**config.mk**
```make
export PLATFORM = asap7
export DESIGN_NAME = pc_sequencer_flat
export DESIGN_NICKNAME = d
export VERILOG_FILES = /design/src/rtl/pc_sequencer_pkg.sv /design/src/rtl/pc_sequencer_if.sv /design/src/rtl/pc_sequencer_ras_stack.sv /design/src/rtl/pc_sequencer.sv /design/src/flat_wrapper.sv
export SDC_FILE = /design/constraint.sdc
export NUM_CORES = 1
export LEC_CHECK = 0
export BUFFER_PORTS_ARGS = -buffer_cell BUFx2_ASAP7_75t_R
export CAP_MARGIN = 25
export CORE_UTILIZATION = 40
export CORNER = BC
export CTS_CLUSTER_SIZE = 40
export DETAILED_ROUTE_END_ITERATION = 8
export PLACE_DENSITY_LB_ADDON = 0.1
export SETUP_SLACK_MARGIN = 10.0
export SYNTH_ARGS = -nofsm -noshare
export SYNTH_HDL_FRONTEND = slang
export SYNTH_SLANG_ARGS = --single-unit
```
**constraint.sdc**
```tcl
# times in ps, capacitances in fF
create_clock -name clk -period 227 [get_ports clk]
set_input_delay 34.05 -clock clk [delete_from_list [all_inputs] [get_ports clk]]
set_output_delay 34.05 -clock clk [all_outputs]
set_load 10 [all_outputs]
```
**src/rtl/pc_sequencer_pkg.sv**
```systemverilog
// Shared types for the PC sequencer: FSM states, PC control codes and redirect kinds.
package pc_sequencer_pkg;

  typedef enum logic [2:0] {
    S_RESET = 3'd0,
    S_FETCH = 3'd1,
    S_ISSUE = 3'd2,
    S_EXEC  = 3'd3,
    S_STEP  = 3'd4,
    S_JUMP  = 3'd5
  } state_t;

  typedef enum logic [1:0] {
    PC_HOLD = 2'b00,
    PC_ADD  = 2'b01,
    PC_INC  = 2'b10,
    PC_LOAD = 2'b11
  } pc_ctrl_t;

  typedef enum logic [1:0] {
    REDIR_REL  = 2'b00,
    REDIR_ABS  = 2'b01,
    REDIR_CALL = 2'b10,
    REDIR_RET  = 2'b11
  } redir_t;

endpackage

```
**src/rtl/pc_sequencer_if.sv**
```systemverilog
// Bundle of PC, instruction-memory, decode and execute lines around the sequencer.
interface pc_sequencer_if #(
  parameter int a_width = 8,
  parameter int d_width = 16
);
  logic [a_width-1:0] pc_in;
  logic [1:0]         pc_ctrl;
  logic [a_width-1:0] pc_ld;
  logic               pc_clr_n;
  logic               imem_req;
  logic [a_width-1:0] imem_addr;
  logic               imem_ack;
  logic [d_width-1:0] imem_data;
  logic               instr_valid;
  logic [d_width-1:0] instr_out;
  logic               instr_ready;
  logic               exec_done;
  logic               redir_valid;
  logic [1:0]         redir_type;
  logic [a_width-1:0] redir_addr;
  logic               stk_err;

  modport master (
    input  pc_in, imem_ack, imem_data, instr_ready,
           exec_done, redir_valid, redir_type, redir_addr,
    output pc_ctrl, pc_ld, pc_clr_n, imem_req, imem_addr,
           instr_valid, instr_out, stk_err
  );

  modport slave (
    output pc_in, imem_ack, imem_data, instr_ready,
           exec_done, redir_valid, redir_type, redir_addr,
    input  pc_ctrl, pc_ld, pc_clr_n, imem_req, imem_addr,
           instr_valid, instr_out, stk_err
  );
endinterface

```
**src/rtl/pc_sequencer_ras_stack.sv**
```systemverilog
// Return-address LIFO: push writes at sp then increments, pop reads sp-1 then decrements.
module ras_stack #(
  parameter int stack_depth = 4,
  parameter int a_width     = 8
) (
  input  logic               clk,
  input  logic               clr,
  input  logic               push,
  input  logic               pop,
  input  logic [a_width-1:0] din,
  output logic [a_width-1:0] dout,
  output logic               full,
  output logic               empty
);
  localparam int PTR_W = $clog2(stack_depth);

  logic [a_width-1:0] mem [stack_depth];
  logic [PTR_W:0]     cnt;
  logic [PTR_W-1:0]   wr_idx;
  logic [PTR_W-1:0]   rd_idx;

  assign wr_idx = cnt[PTR_W-1:0];
  assign rd_idx = wr_idx - PTR_W'(1);
  assign full   = (cnt == (PTR_W+1)'(stack_depth));
  assign empty  = (cnt == '0);
  assign dout   = mem[rd_idx];

  always_ff @(posedge clk) begin
    if (clr) begin
      cnt <= '0;
    end else if (push && !full) begin
      cnt <= cnt + (PTR_W+1)'(1);
    end else if (pop && !empty) begin
      cnt <= cnt - (PTR_W+1)'(1);
    end
  end

  // NOTE: storage has no reset; the count alone decides which entries are live.
  always_ff @(posedge clk) begin
    if (push && !full) mem[wr_idx] <= din;
  end

endmodule

```
**src/rtl/pc_sequencer.sv**
```systemverilog
// Serial fetch / issue / execute sequencer driving the PC control lines, with a return stack.
module pc_sequencer
  import pc_sequencer_pkg::*;
#(
  parameter int a_width     = 8,
  parameter int d_width     = 16,
  parameter int stack_depth = 4
) (
  input  logic              clk,
  input  logic              clr,
  pc_sequencer_if.master    bus
);

  state_t             state_q, state_d;
  pc_ctrl_t           pc_ctrl_q, pc_ctrl_d;
  logic [a_width-1:0] pc_ld_q, pc_ld_d;
  logic [a_width-1:0] imem_addr_q, imem_addr_d;
  logic               imem_req_q, imem_req_d;
  logic               instr_valid_q, instr_valid_d;
  logic [d_width-1:0] instr_q, instr_d;
  logic               stk_err_q, stk_err_d;

  logic               ras_push, ras_pop, ras_full, ras_empty;
  logic [a_width-1:0] ras_din, ras_dout;
  redir_t             rtype;

  assign rtype   = redir_t'(bus.redir_type);
  assign ras_din = bus.pc_in + a_width'(1);

  ras_stack #(
    .stack_depth (stack_depth),
    .a_width     (a_width)
  ) u_ras (
    .clk   (clk),
    .clr   (clr),
    .push  (ras_push),
    .pop   (ras_pop),
    .din   (ras_din),
    .dout  (ras_dout),
    .full  (ras_full),
    .empty (ras_empty)
  );

  // Output registers are loaded with the values belonging to the state being entered,
  // so every registered output lines up with state_q.
  // NOTE: every signal gets a default before the case, so no path leaves one unassigned (no latch).
  always_comb begin
    state_d       = state_q;
    pc_ctrl_d     = PC_HOLD;
    pc_ld_d       = pc_ld_q;
    imem_addr_d   = imem_addr_q;
    imem_req_d    = imem_req_q;
    instr_valid_d = instr_valid_q;
    instr_d       = instr_q;
    stk_err_d     = stk_err_q;
    ras_push      = 1'b0;
    ras_pop       = 1'b0;

    case (state_q)
      S_RESET: state_d = S_FETCH;

      // First FETCH cycle latches the freshly updated PC; the request then holds until ack.
      S_FETCH: begin
        if (!imem_req_q) begin
          imem_req_d  = 1'b1;
          imem_addr_d = bus.pc_in;
        end else if (bus.imem_ack) begin
          imem_req_d    = 1'b0;
          instr_d       = bus.imem_data;
          instr_valid_d = 1'b1;
          state_d       = S_ISSUE;
        end
      end

      S_ISSUE: begin
        if (bus.instr_ready) begin
          instr_valid_d = 1'b0;
          state_d       = S_EXEC;
        end
      end

      S_EXEC: begin
        if (bus.redir_valid) begin
          state_d = S_JUMP;
          case (rtype)
            REDIR_REL: begin
              pc_ctrl_d = PC_ADD;
              pc_ld_d   = bus.redir_addr;
            end
            REDIR_ABS: begin
              pc_ctrl_d = PC_LOAD;
              pc_ld_d   = bus.redir_addr;
            end
            REDIR_CALL: begin
              pc_ctrl_d = PC_LOAD;
              pc_ld_d   = bus.redir_addr;
              if (ras_full) stk_err_d = 1'b1;
              else          ras_push  = 1'b1;
            end
            REDIR_RET: begin
              if (ras_empty) begin
                stk_err_d = 1'b1;
                pc_ctrl_d = PC_INC;
              end else begin
                ras_pop   = 1'b1;
                pc_ctrl_d = PC_LOAD;
                pc_ld_d   = ras_dout;
              end
            end
            default: state_d = S_JUMP;
          endcase
        end else if (bus.exec_done) begin
          state_d   = S_STEP;
          pc_ctrl_d = PC_INC;
        end
      end

      S_STEP,
      S_JUMP: state_d = S_FETCH;

      default: state_d = S_RESET;
    endcase
  end

  // NOTE: state registers use non-blocking assignments so all flops update together.
  always_ff @(posedge clk) begin
    if (clr) begin
      state_q       <= S_RESET;
      pc_ctrl_q     <= PC_HOLD;
      pc_ld_q       <= '0;
      imem_addr_q   <= '0;
      imem_req_q    <= 1'b0;
      instr_valid_q <= 1'b0;
      instr_q       <= '0;
      stk_err_q     <= 1'b0;
    end else begin
      state_q       <= state_d;
      pc_ctrl_q     <= pc_ctrl_d;
      pc_ld_q       <= pc_ld_d;
      imem_addr_q   <= imem_addr_d;
      imem_req_q    <= imem_req_d;
      instr_valid_q <= instr_valid_d;
      instr_q       <= instr_d;
      stk_err_q     <= stk_err_d;
    end
  end

  assign bus.pc_ctrl     = pc_ctrl_q;
  assign bus.pc_ld       = pc_ld_q;
  assign bus.pc_clr_n    = ~clr;
  assign bus.imem_req    = imem_req_q;
  assign bus.imem_addr   = imem_addr_q;
  assign bus.instr_valid = instr_valid_q;
  assign bus.instr_out   = instr_q;
  assign bus.stk_err     = stk_err_q;

endmodule

```
**src/flat_wrapper.sv**
```systemverilog
// flat-port wrapper written by rule: the top's interface ports become plain ports
module pc_sequencer_flat import pc_sequencer_pkg::*;
#(
  parameter int a_width     = 8,
  parameter int d_width     = 16,
  parameter int stack_depth = 4
)
  (clk, clr, bus_pc_in, bus_imem_ack, bus_imem_data, bus_instr_ready, bus_exec_done, bus_redir_valid, bus_redir_type, bus_redir_addr, bus_pc_ctrl, bus_pc_ld, bus_pc_clr_n, bus_imem_req, bus_imem_addr, bus_instr_valid, bus_instr_out, bus_stk_err);
  pc_sequencer_if #(.a_width(a_width), .d_width(d_width)) bus_i ();
  input  logic clk;
  input  logic clr;
  input wire logic [$bits(bus_i.pc_in)-1:0] bus_pc_in;
  input wire logic [$bits(bus_i.imem_ack)-1:0] bus_imem_ack;
  input wire logic [$bits(bus_i.imem_data)-1:0] bus_imem_data;
  input wire logic [$bits(bus_i.instr_ready)-1:0] bus_instr_ready;
  input wire logic [$bits(bus_i.exec_done)-1:0] bus_exec_done;
  input wire logic [$bits(bus_i.redir_valid)-1:0] bus_redir_valid;
  input wire logic [$bits(bus_i.redir_type)-1:0] bus_redir_type;
  input wire logic [$bits(bus_i.redir_addr)-1:0] bus_redir_addr;
  output wire logic [$bits(bus_i.pc_ctrl)-1:0] bus_pc_ctrl;
  output wire logic [$bits(bus_i.pc_ld)-1:0] bus_pc_ld;
  output wire logic [$bits(bus_i.pc_clr_n)-1:0] bus_pc_clr_n;
  output wire logic [$bits(bus_i.imem_req)-1:0] bus_imem_req;
  output wire logic [$bits(bus_i.imem_addr)-1:0] bus_imem_addr;
  output wire logic [$bits(bus_i.instr_valid)-1:0] bus_instr_valid;
  output wire logic [$bits(bus_i.instr_out)-1:0] bus_instr_out;
  output wire logic [$bits(bus_i.stk_err)-1:0] bus_stk_err;
  assign bus_i.pc_in = bus_pc_in;
  assign bus_i.imem_ack = bus_imem_ack;
  assign bus_i.imem_data = bus_imem_data;
  assign bus_i.instr_ready = bus_instr_ready;
  assign bus_i.exec_done = bus_exec_done;
  assign bus_i.redir_valid = bus_redir_valid;
  assign bus_i.redir_type = bus_redir_type;
  assign bus_i.redir_addr = bus_redir_addr;
  assign bus_pc_ctrl = bus_i.pc_ctrl;
  assign bus_pc_ld = bus_i.pc_ld;
  assign bus_pc_clr_n = bus_i.pc_clr_n;
  assign bus_imem_req = bus_i.imem_req;
  assign bus_imem_addr = bus_i.imem_addr;
  assign bus_instr_valid = bus_i.instr_valid;
  assign bus_instr_out = bus_i.instr_out;
  assign bus_stk_err = bus_i.stk_err;
  pc_sequencer #(.a_width(a_width), .d_width(d_width), .stack_depth(stack_depth)) u_core (.clk(clk), .clr(clr), .bus(bus_i));
endmodule
```
== Word level (Yosys, flattened, before mapping) ==
Memories as Yosys holds them, arrays and structs flattened.
Index checks and enable logic that the tools add are counted.
Cells by class
  add/subtract/negate cells: 4
  eq/ne operators: 16
  multiplexer cells: 33
  bitwise operators: 3
  reduce and logical (&&, ||, !) cells: 20
Operators by type and width (count)
  $mux W3: 7
  $mux W1: 18
  $pmux W8 S2: 1
  $pmux W3 S4: 1
  $ne A2 B2 Y1 const B: 5
  $eq A3 B3 Y1 const B: 3
  $add A8 B1 Y8 const B: 1
  $mux W8: 1
  $reduce_and A4 Y1: 2
  $eq A3 B2 Y1 const B: 2
  $logic_not A3 Y1: 2
  $pmux W2 S3: 1
  $reduce_and A3 Y1: 2
  $reduce_bool A2 Y1: 3
  $reduce_or A3 Y1: 2
  $reduce_and A5 Y1: 1
  $eq A2 B2 Y1 const B: 2
  $mux W2: 2
  $pmux W1 S2: 2
  $reduce_or A2 Y1: 2
  $add A3 B1 Y3 const B: 1
  $eq A3 B1 Y1 const B: 1
  $ne A3 B3 Y1 const B: 1
  $not A1 Y1: 3
  other kinds (8): 10
Word-level totals
  flip-flop bits (word level): 43
  RAM bits: 32
  memories: 1
Memories
  u_core.u_ras.mem: depth 4, width 8, rd ports 1, clocked after Yosys merged registers in 0, write ports 1, RTL line pc_sequencer_ras_stack.sv:17  | logic [a_width-1:0] mem [stack_depth];

== Depth between registers and ports, before layout ==
Gate-level depths: netlist of the first run.
  depth in word-level cells: 8
  gate-level depth with buffers: 7
  gate-level depth less buffers: 5

== Modules after synthesis ==
From an unflattened synthesis of the first run, not the netlist that was laid out.
Unflattened totals
  cells, all modules: 433
  area, all modules: 53.625 um^2
By module, submodules not included
  pc_sequencer: instances 1, cells each 227, area each 28.271 um^2, seq. area each 11.664 um^2
  ras_stack: instances 1, cells each 206, area each 25.355 um^2, seq. area each 10.206 um^2

== Worst setup path after synthesis of the first run ==
OpenSTA, ideal clock, no wires.
  kind: reg2reg
  from: reg u_core.state_q[2]
  to: mem u_core.u_ras.mem[0][7]
  setup time: 15.0 ps
  arrival: 190.3 ps
  slack: 21.7 ps
  cell stages (with the launch flop): 8
  buffers on the path: 2
  cell sequence: DFFHQNx1 INVx2 OR4x2 OR5x1 BUFx6f BUFx12f NAND2x1 OA21x2
On the way
  cells in the longest elaborated chain, start to end: 5
RTL lines
  from (decl): RTL line pc_sequencer.sv:14  | state_t state_q, state_d;
  from (signal assigned): RTL line pc_sequencer.sv:137  | state_q <= state_d;
  $eq A3 B2 Y1: RTL line pc_sequencer.sv:59  | case (state_q)
  $mux W1: RTL line pc_sequencer.sv:59
  $logic_and A1 B1 Y1: RTL line pc_sequencer_ras_stack.sv:40  | if (push && !full) mem[wr_idx] <= din;
  $mux W1: RTL line pc_sequencer_ras_stack.sv:40
  $mux W1 (implied by the code): RTL line pc_sequencer_ras_stack.sv:40
  to (decl): RTL line pc_sequencer_ras_stack.sv:17
Every way passes these cells.

== Worst setup path in the final report of the first run ==
  from: reg u_core.u_ras.cnt[0]
  to: mem u_core.u_ras.mem[2][2]
On the way
  cells in the longest elaborated chain, start to end: 8
  elaborated cells between the ends (all ways): 9
  those cells by class: eq/ne (1); mux (6); reduce/logical (2)
RTL lines
  from (decl): RTL line pc_sequencer_ras_stack.sv:18  | logic [PTR_W:0] cnt;
  from (signal assigned): RTL line pc_sequencer_ras_stack.sv:32  | cnt <= cnt + (PTR_W+1)'(1);
  from (signal assigned): RTL line pc_sequencer_ras_stack.sv:34  | cnt <= cnt - (PTR_W+1)'(1);
  $eq A3 B3 Y1: RTL line pc_sequencer_ras_stack.sv:24  | assign full = (cnt == (PTR_W+1)'(stack_depth));
  $mux W1: RTL line pc_sequencer.sv:97  | if (ras_full) stk_err_d = 1'b1;
  $mux W1: RTL line pc_sequencer.sv:85  | case (rtype)
  $mux W1: RTL line pc_sequencer.sv:83  | if (bus.redir_valid) begin
  $mux W1: RTL line pc_sequencer.sv:59
  $logic_and A1 B1 Y1: RTL line pc_sequencer_ras_stack.sv:40
  $mux W1: RTL line pc_sequencer_ras_stack.sv:40
  $mux W1 (implied by the code): RTL line pc_sequencer_ras_stack.sv:40
Parallel ways exist; a longest one is shown, timed or not.

==> results of run 1 <==
-- power breakdown --
part	leakage, nW	total (mW)	internal (mW)	switching, mW
clock	1.54	0.374	0.205	0.170
combinational	26.6	0.209	0.0918	0.118
sequential	11.1	0.550	0.535	0.0149
total	39.3	1.13	0.832	0.302
-- worst max-delay path by stage --
stage	startpoint	endpoint	slack, ps
2_1_floorplan	u_core.state_q[2]$_SDFFE_PP0P_	u_core.u_ras.mem[0][7]$_DFFE_PP_	22
3_3_place_gp	bus_redir_valid	u_core.u_ras.mem[2][2]$_DFFE_PP_	20
3_5_place_dp	bus_redir_valid	u_core.u_ras.mem[1][2]$_DFFE_PP_	20
4_1_cts	u_core.u_ras.cnt[0]$_SDFFE_PP0P_	u_core.u_ras.mem[2][2]$_DFFE_PP_	28
5_1_grt	u_core.u_ras.cnt[0]$_SDFFE_PP0P_	u_core.u_ras.mem[2][4]$_DFFE_PP_	21
6_report	u_core.u_ras.cnt[0]$_SDFFE_PP0P_	u_core.u_ras.mem[2][2]$_DFFE_PP_	28
-- cells in the mapped netlist (3+ instances only) --
master and instances:
AND2x2 5, AND3x1 5, AND4x1 5, AO21x1 35
AO32x1 9, AOI21x1 3, BUFx2 16, BUFx6f 8
DFFHQNx1 75, INVx1 64, NAND2x1 57, NOR2x1 4
OA211x2 45, OA21x2 35, OR3x1 10, OR4x2 4
XNOR2x2 5, XOR2x2 5
-- kinds of logic after synthesis --
family | count (synthesis) | synth area share [%]
flip-flops | 75 | 42.8
XOR/XNOR | 10 | 3.14
buffers and inverters | 92 | 11.0
AND/OR/NAND/NOR | 93 | 16.5
AO/OA/AOI/OAI | 129 | 26.5
-- per-stage QoR --
stage / hold slack [ps] / worst slack, ps
global placement: 36.4 / 19.9
floorplan: 28.8 / 21.7
detailed placement: 36.7 / 20.0
finish: 6.22 / 28.1
CTS: 4.04 / 28.1
global route: 2.57 / 21.3
-- critical path, stage by stage (launching register included) --
cell and delay [ps]:
DFFHQNx1 58, INVx1 34, OR4x2 61, NAND2x1 15, OA21x2 17
-- sequential cells by signal, summed over array words and instances (netlist names) --
| signal | count |
|---|---|
| u_core.bus.pc_ld | 8 |
| u_core.bus.instr_out | 16 |
| u_core.bus.instr_valid | 1 |
| u_core.state_q | 3 |
| u_core.bus.imem_req | 1 |
| u_core.bus.pc_ctrl | 2 |
| u_core.bus.stk_err | 1 |
| u_core.bus.imem_addr | 8 |
| u_core.u_ras.mem | 32 |
| u_core.u_ras.cnt | 3 |
-- what timing repair did --
item,4_1_cts,5_1_grt
endpoints found under the setup margin,0,0
endpoints found under the hold margin,2,0
hold buffers,1,0
-- area by class of cell --
cell class	count	area, µm²
clock buffers	15	1.88
fillers	687	64.9
inverters	65	2.86
multi-input cells	232	23.6
flip-flops and latches	75	21.9
well taps	82	2.39
repair buffers	90	6.79
-- routing by layer --
| metal | part of all wire [%] | GRT usage [%] | up-vias | wire [µm] |
|---|---|---|---|---|
| M1 | - | - | 1488 | - |
| M2 | 48 | 17.2 | 1871 | 453 |
| M3 | 40 | 11.0 | 145 | 383 |
| M4 | 7.5 | 2.71 | 45 | 71 |
| M5 | 4.7 | 3.53 | 0 | 45 |
| M6 | 0 | 0 | 0 | 0 |
| M7 | 0 | 0 | - | 0 |
==> metrics.md, run 1 <==
| Metric | Value |
|---|---|
| RSZ-0062 raised after global routing | no |
| Number of global-route vias before repair | between 3k and 4k |
| Arr. time, crit path | between 200 and 250 ps |
| Clock Skew | 3.10 ps |
| Slew Viols, Final | 0 |
| Overall routing resource usage | between 6 and 7% |
| Ranking of synthesized cells by area | DFFHQNx1 (43%), OA211x2 (10%), NAND2x1 (9.8%) |
| DIE HEIGHT | about 13 µm |
| Worst path required time | ~270 ps |
| Fin. Hold Viols | 0 |
| Num CTS Buffers | 9 |
| Hold path depth | 2 |
| Avg Inst Size Synth | approximately 0.13 µm² |
| Clock buffer depth | 2 |
| Reg2Reg Setup Slack | between 20 and 30 ps |
| H-tree levels | 3 |
| Critical path class | register to register |
| Cell count after synthesis | around 400 |
| Worst-Margin Slew | 58.5 ps |
| CTS clk-pin slew, worst paths | 17 ps |
| Drt via density | 6.35 |
| Detailed Route WL | ~950 µm |
| Finish-stage setup viols | 0 |
| Maximum VDD drop | roughly 5900 µV |
| Cell Rows | 41 |
| TNS Setup | 0 ps |
| GPL Wtd Cong | 0.532 |
| Post-synthesis sequential area ratio | ~43% |
| Clock sinks | 75 |
| Wire per inst | 1.70 µm |
| # Post-CTS Setup Buffers | 0 |
| Starting Density | about two fifths |
| Root buffer cell | BUFx4 |
| PwrDens | between 15000 and 20000 mW/mm² |
| CP Launch Type | register |
| Hold Crit Start | bus_imem_data[7] |
| Clock Latency Late Sink | about 47 ps |
| Pleak | slightly below 40 nW |
| Largest area contributor in the netlist | DFFHQNx1 |
| RR Endpoint | u_core.u_ras.mem[2][2]$_DFFE_PP_ |
| CTS tree | done |
| Fin area | slightly below 60 µm² |
| Die ar. | about 180 µm² |
| Synth Flop Type | DFFHQNx1 |
| Non-Filler Instances | ~560 |
| Share of layout cells above drive strength 1 | about 43% |
| Post-layout util | 47.8% |
| Drt drc | 0 |
| DR iter-0 viols | 75 |
| Critical R2R Launch | u_core.u_ras.cnt[0]$_SDFFE_PP0P_ |
| Fmax | a little over 5 GHz |
| I/O Buffers | 77 |
| Placement-stage cell area | around 57 µm² |
| Most frequent cells in the layout | BUFx2 (80), DFFHQNx1 (75), INVx1 (64) |
| Area Growth Syn to Fin | 16.2% |
| Minimum clock period | slightly below 200 ps |
| Antenna fix cells | 0 |
| First-pass GRT wire length | 1.59 mm |
| Maxcap violations | 0 |
| Die X | 13.3 µm |
| R2R cell count | 4 |
| Post-CTS resize count | 0 |
| Total gr overflow | 0 |
| Number of distinct library cells after synthesis | 25 |
| Post-synth ARST share | 0% |
| Largest net degree at the start of global routing | 21 |
| Number of nets in the layout | between 500 and 600 |
| Slew margin rel. | between 80 and 90% |
| Hold Path Sink | u_core.bus.instr_out[7]$_SDFFE_PP0P_ |
| Peak fanout along the critical path | 16 |
| Syn_nets | approximately 440 |
| #FFs+latches synth | 75 |
| Pwr Total | 1.13 mW |
| Synthesized cell area | ~51 µm² |
| Core Area | between 100 and 150 µm² |
| Post-DP HPWL | approximately 690 µm |
| First-pass DRT Iterations | 2 |
| Top Ports | 78 |
| CP endpoint kind | register |
| Status | completed |
| Synth warn | 1 |
| Placed instance count | ~540 |
| Yosys top cell area share | roughly 43% |
| Most common cell after layout, fill and taps aside | BUFx2 |
| HP Class | input port to register |
| Antenna-violating nets left | 0 |
| Fin crit share | a little under 90% |
| Vias | around 3.5k |
No activity file was read; power rests on OpenSTA's default activity.
==> run 2, diff against run 1 <==
--- a/config.mk
+++ b/config.mk
@@ -7,10 +7,11 @@
 export LEC_CHECK = 0
 export BUFFER_PORTS_ARGS = -buffer_cell BUFx2_ASAP7_75t_R
 export CAP_MARGIN = 25
-export CORE_UTILIZATION = 40
+export CORE_UTILIZATION = 45
 export CORNER = BC
 export CTS_CLUSTER_SIZE = 40
 export DETAILED_ROUTE_END_ITERATION = 8
+export MAX_ROUTING_LAYER = M5
 export PLACE_DENSITY_LB_ADDON = 0.1
 export SETUP_SLACK_MARGIN = 10.0
 export SYNTH_ARGS = -nofsm -noshare
==> constraint.sdc (replaced) <==
# times in ps, capacitances in fF
create_clock -name clk -period 227 [get_ports clk]
set_input_delay 34.05 -clock clk [delete_from_list [all_inputs] [get_ports clk]]
set_output_delay 34.05 -clock clk [all_outputs]
set_load 2 [all_outputs]
==> run 2 against run 1 <==
Net effect: routed wire length increased by 0.52%; worst setup slack improved by 0.21 ps; sequential cell count unchanged; clock power up 5%; utilization is 6.4 points higher; die area down 9.5%; cell area increased by 1.6%; sequential share of layout area down 0.59 points; global-route usage increased by 2.8 points; first-iteration DRC count up 36%; critical path type unchanged; critical endpoint is now u_core.u_ras.mem[0][0]$_DFFE_PP_; largest cell class unchanged.
==> metrics.md, run 2 (same netlist as run 1, synthesis figures left out) <==
| Metric | Value |
|---|---|
| Number of nets in the layout | between 500 and 600 |
| Part of the power in registers | 49.1% |
| Placement-stage cell area | 57.3 µm² |
| Clock sinks | 75 |
| Num CTS Buffers | 9 |
| Worst-Margin Slew | roughly 59 ps |
| # Post-CTS Setup Buffers | 0 |
| First-pass DRT Iterations | 3 |
| M2 wire length | between 400 and 500 µm |
| CP Launch Point | u_core.state_q[0]$_SDFFE_PP0P_ |
| Starting Density | 45.9% |
| RR Endpoint | u_core.u_ras.mem[0][0]$_DFFE_PP_ |
| I/O Buffers | 77 |
| Minimum clock period | 199 ps |
| Fin crit share | between 80% and 90% |
| Die X | approximately 13 µm |
| Antenna-violating nets left | 0 |
| Finish-stage setup viols | 0 |
| Fin area | ~60 µm² |
| Post-CTS resize count | 0 |
| CTS Hold Bufs | 1 |
| Worst Setup EP | u_core.u_ras.mem[0][0]$_DFFE_PP_ |
| Slew Viols, Final | 0 |
| Max reg flops | 32 |
| Maxcap violations | 0 |
| Detailed Route WL | roughly 960 µm |
| HP Class | input port to register |
| Share of layout cells above drive strength 1 | between 40% and 50% |
| Critical R2R Launch | u_core.state_q[0]$_SDFFE_PP0P_ |
| CTS tree | done |
| CP endpoint kind | register |
| Top Ports | 78 |
| Biggest register | u_core.u_ras.mem |
| Drt drc | 0 |
| H-tree levels | 3 |
| Non-Filler Instances | ~570 |
| Number of global-route vias before repair | between 3k and 4k |
| Fin. Hold Viols | 0 |
| Pwr Total | 1.12 mW |
| Internal Power | roughly 0.84 mW |
| GPL Wtd Cong | 0.552 |
| Clk network pwr share | a little over a third |
| Overall routing resource usage | about 9.7% |
| WL M3 | 396 µm |
| PwrDens | between 15000 and 20000 mW/mm² |
| Drt via density | approximately 6.4 |
| Reg2Reg Setup Slack | 28 ps |
| Post-DP HPWL | 681 µm |
| Pleak | 40.0 nW |
| Slew margin rel. | about four fifths |
| Largest net degree at the start of global routing | 36 |
| Net Sw Frac | between 20% and 30% |
| Wire per inst | 1.68 µm |
| Status | completed |
| Clock buffer depth | 2 |
| DR iter-0 viols | between 100 and 150 |
| Uppermost layer routed | M5 |
| Antenna fix cells | 0 |
| Maximum VDD drop | ~7500 µV |
| Critical path class | register to register |
| Sw Pwr | roughly 0.27 mW |
| CP Launch Type | register |
| Clock Skew | roughly 3.5 ps |
| M4 wire length | approximately 80 µm |
| Clock Latency Late Sink | about 47 ps |
| Cell Rows | 39 |
| TNS Setup | 0 ps |
| Die ar. | 160 µm² |
| First-pass GRT wire length | around 1.6 mm |
| Area Growth Syn to Fin | 18.1% |
| Worst path required time | around 270 ps |
| Vias | roughly 3.6k |
| Total gr overflow | 0 |
| Arr. time, crit path | 238 ps |
| Gate power share | about 16% |
| Most frequent cells in the layout | BUFx2 (100), DFFHQNx1 (75), INVx1 (64) |
| Core Area | approximately 110 µm² |
| Fmax | 5.03 GHz |
| Peak fanout along the critical path | 16 |
| R2R cell count | 5 |
| DIE HEIGHT | about 13 µm |
| RSZ-0062 raised after global routing | no |
| Root buffer cell | BUFx2 |
| CTS clk-pin slew, worst paths | roughly 27 ps |
| Placed instance count | 539 |
| Most common cell after layout, fill and taps aside | BUFx2 |
run 2: changes by cell type in the layout (fill, tap and decap cells not counted):
cell	delta
INVx3	+1
BUFx2	+20
BUFx12	+2
BUFx4	-9
run 2: final cells by class:
| class | instances | area, µm² |
|---|---|---|
| clock buffers | 15 | 1.94 |
| repair buffers | 103 | 7.74 |
| well taps | 78 | 2.27 |
| fillers | 610 | 51.1 |
| inverters | 65 | 2.86 |
| clock inverters | 1 | 0.0729 |
| multi-input cells | 232 | 23.6 |
| flip-flops and latches | 75 | 21.9 |
run 2: power groups by stage:
stage,registers (mW),logic (mW),clock network [mW]
after floorplan,0.567,0.126,0
after global placement,0.568,0.169,0
after detailed placement,0.568,0.170,0
after CTS,0.548,0.171,0.396
after global routing,0.550,0.184,0.415
final,0.548,0.175,0.393
run 2: worst min path at each step:
stage	depth (start not counted)	startpoint	slack, ps	endpoint
2_1_floorplan	1	clr	29	u_core.bus.instr_valid$_SDFFE_PP0P_
3_5_place_dp	1	u_core.bus.stk_err$_SDFFE_PP0P_	37	u_core.bus.stk_err$_SDFFE_PP0P_
6_report	2	bus_imem_data[1]	5	u_core.bus.instr_out[1]$_SDFFE_PP0P_
3_3_place_gp	1	u_core.bus.stk_err$_SDFFE_PP0P_	36	u_core.bus.stk_err$_SDFFE_PP0P_
5_1_grt	2	bus_imem_data[1]	0.06	u_core.bus.instr_out[1]$_SDFFE_PP0P_
4_1_cts	2	bus_imem_data[7]	2	u_core.bus.instr_out[7]$_SDFFE_PP0P_
run 2: worst max-delay path, stage by stage (launching register included):
cell and delay [ps]:
DFFHQNx1 52, OR4x2 46, OR5x1 35, BUFx3 26, NAND2x1 13, OA21x2 17
run 2: per-layer routing:
layer	track usage [%]	vias to the layer above
M7	-	-
M6	-	0
M5	3.27	0
M4	2.58	42
M3	12.1	164
M2	18.9	1925
M1	-	1515
run 2: per-stage QoR:
stage	setup slack (ps)	util [%]	hold slack (ps)
final	28.3	54.2	5.03
after global placement	20.6	51.4	36.4
after global routing	24.3	54.2	0.0617
after CTS	29.7	53.3	2.03
after floorplan	21.7	-	28.8
after detailed placement	19.3	51.4	37.1
==> run 3, diff against run 2 <==
--- a/config.mk
+++ b/config.mk
@@ -5,6 +5,7 @@
 export SDC_FILE = /design/constraint.sdc
 export NUM_CORES = 1
 export LEC_CHECK = 0
+export ABC_AREA = 1
 export BUFFER_PORTS_ARGS = -buffer_cell BUFx2_ASAP7_75t_R
 export CAP_MARGIN = 25
 export CORE_UTILIZATION = 45
==> run 3 against run 2 <==
Net effect: register-to-register slack hardly changed; critical path depth is 3 higher; count of clock-buffer cells in the layout stayed put; final cell count is 4.6% higher; hold slack worse by 0.87 ps; utilization is 1.2 points higher; global-route usage is 0.18 points higher; synthesized cell count is 3.8% higher; combinational power is 93% higher.
==> metrics.md, run 3 <==
| Metric | Value |
|---|---|
| Status | completed |
| Synth warn | 1 |
| I/O Buffers | 77 |
| Detailed Route WL | about 950 µm |
| Pwr Total | about 1.3 mW |
| DIE HEIGHT | 12.8 µm |
| Arr. time, crit path | ~240 ps |
| CP endpoint kind | register |
| Post-CTS resize count | 0 |
| Post-synthesis sequential area ratio | between 40% and 50% |
| Fillers | approximately 620 |
| Fin crit share | 88.2% |
| Die ar. | 165 µm² |
| Num CTS Buffers | 9 |
| HP Class | input port to register |
| Placed instance count | around 560 |
| Die X | roughly 13 µm |
| First-pass DRT Iterations | 4 |
| #FFs+latches synth | 75 |
| Biggest register | u_core.u_ras.mem |
| Hold slack | approximately 4.2 ps |
| Clock Skew | approximately 2.7 ps |
| Wire per inst | between 1.5 and 2 µm |
| Fmax | between 4 and 5 GHz |
| Stages on the worst setup path | 8 |
| Overall routing resource usage | under 10% |
| Finish-stage setup viols | 0 |
| Worst path required time | 267 ps |
| Critical R2R Launch | u_core.state_q[2]$_SDFFE_PP0P_ |
| Maxcap violations | 0 |
| Cell Rows | 39 |
| Largest area contributor in the netlist | DFFHQNx1 |
| CTS tree | done |
| Peak fanout along the critical path | 10 |
| CTS clk-pin slew, worst paths | approximately 17 ps |
| Placement-stage cell area | 60.2 µm² |
| Root buffer cell | BUFx4 |
| Most frequent CP cell | NOR2x1 |
| Fin. Hold Viols | 0 |
| Critical Path, Cell by Cell | INVx1 -> NOR2x1 -> NAND3x2 -> NOR2x2 -> NAND2x2 -> INVx2 -> NOR2x1 -> AO21x1 |
| Fin area | between 60 and 70 µm² |
| Max reg flops | 32 |
| Worst-Margin Slew | roughly 80 ps |
| Cell count after synthesis | between 400 and 500 |
| Antenna fix cells | 0 |
| RSZ-0062 raised after global routing | no |
| Antenna-violating nets left | 0 |
| Hold Crit Start | clr |
| Number of distinct library cells after synthesis | 34 |
| Largest net degree at the start of global routing | 35 |
| Maximum VDD drop | 6480 µV |
| Drt drc | 0 |
| Top Ports | 78 |
| Slowest-stage cell, CP | DFFHQNx1 |
| Drt via density | 6.04 |
| Most common cell after layout, fill and taps aside | BUFx2 |
| Most frequent cells in the layout | BUFx2 (97), INVx1 (81), DFFHQNx1 (75) |
| Hold path depth | 2 |
| Crit-path max cell delay | 47 ps |
| Slew Viols, Final | 0 |
| # Post-CTS Setup Buffers | 0 |
| Number of global-route vias before repair | ~3.5k |
| Clock buffer depth | 2 |
| Clock sinks | 75 |
| Share of layout cells above drive strength 1 | between 30% and 40% |
| PwrDens | about 20000 mW/mm² |
| Vias | between 3k and 4k |
| Pleak | 39.5 nW |
| Synth Flop Type | DFFHQNx1 |
| Area Growth Syn to Fin | 19.1% |
| Post-synth ARST share | 0% |
| Syn_nets | 454 |
| Number of nets in the layout | approximately 550 |
| CP Launch Type | register |
| H-tree levels | 3 |
| Minimum clock period | approximately 200 ps |
| Synthesized cell area | about 53 µm² |
| Total gr overflow | 0 |
| RR Endpoint | u_core.u_ras.mem[2][4]$_DFFE_PP_ |
| DR iter-0 viols | slightly below 70 |
| Slew margin rel. | about three quarters |
| Critical path class | register to register |
| Synth cell count leaders | INVx1 (81), DFFHQNx1 (75), AOI21x1 (35) |
| Clock Latency Late Sink | around 46 ps |
| Core Area | roughly 110 µm² |
| TNS Setup | 0 ps |
| Top-count cell post-synth | INVx1 |
| Buffers & Inverters on Critical Path | 2 |
| Reg2Reg Setup Slack | 27 ps |
| Starting Density | ~47% |
| Non-Filler Instances | 595 |
| GPL Wtd Cong | 0.575 |
| Ranking of synthesized cells by area | DFFHQNx1 (41%), AOI21x1 (7.7%), OAI21x1 (6.8%) |
| CP top delay family | simple AND/OR/NAND/NOR gates |
| Avg Inst Size Synth | approximately 0.13 µm² |
| First-pass GRT wire length | about 1.6 mm |
| R2R cell count | 8 |
| Yosys top cell area share | 41.3% |
| Hold Path Sink | u_core.bus.stk_err$_SDFFE_PP0P_ |
| Post-DP HPWL | about 740 µm |
[run 3: per-layer routing]
layer,up-vias,global-route usage [%],wire length [µm]
M1,1536,-,-
M2,1838,19.0,442
M3,168,12.4,391
M4,51,2.22,67
M5,0,4.02,50
M6,0,-,0
M7,-,-,0
[run 3: where the power goes]
part	internal [mW]	switching, mW
Clock	0.145	0.170
Combinational	0.155	0.183
Sequential	0.605	0.0335
Total	0.905	0.386
[run 3: logic make-up (layout without fill, tap and decap cells)]
logic type             Yosys count  count (layout)  synth area share [%]
AO/OA/AOI/OAI                  139             139                  29.4
XOR/XNOR                         6               6                  1.82
buffers and inverters          102             205                  10.1
flip-flops                      75              75                  41.3
AND/OR/NAND/NOR                 92              92                  17.3
[run 3: worst max path at each step]
stage / from / endpoint / slack [ps]
global route: u_core.state_q[2]$_SDFFE_PP0P_ / u_core.u_ras.mem[2][5]$_DFFE_PP_ / 17
detailed placement: u_core.state_q[2]$_SDFFE_PP0P_ / u_core.u_ras.mem[2][4]$_DFFE_PP_ / 24
global placement: u_core.state_q[2]$_SDFFE_PP0P_ / u_core.u_ras.mem[2][5]$_DFFE_PP_ / 29
floorplan: u_core.u_ras.cnt[0]$_SDFFE_PP0P_ / u_core.u_ras.mem[0][7]$_DFFE_PP_ / 28
finish: u_core.state_q[2]$_SDFFE_PP0P_ / u_core.u_ras.mem[2][4]$_DFFE_PP_ / 27
CTS: u_core.state_q[2]$_SDFFE_PP0P_ / u_core.u_ras.mem[2][5]$_DFFE_PP_ / 27
[run 3: cell type report]
type	instances	area (µm²)	area share, %
Sequential cell	75	21.9	34.7
Timing Repair Buffer	104	7.79	12.4
Multi-Input combinational cell	237	25.7	40.8
Clock inverter	1	0.0729	0.116
Tap cell	78	2.27	3.61
Inverter	85	3.82	6.06
Clock buffer	15	1.49	2.36
[run 3: what timing repair did]
item / in CTS / in global routing
hold endpoints to repair: 15 / 2
endpoints found under the setup margin: 0 / 0
hold buffers: 15 / 2
[run 3: per-stage QoR]
stage / worst slack (ps) / utilization, %
2_1_floorplan: 27.9 / -
3_3_place_gp: 29.5 / 52.9
3_5_place_dp: 24.2 / 52.9
4_1_cts: 27.0 / 55.3
5_1_grt: 16.6 / 55.4
6_report: 26.8 / 55.4
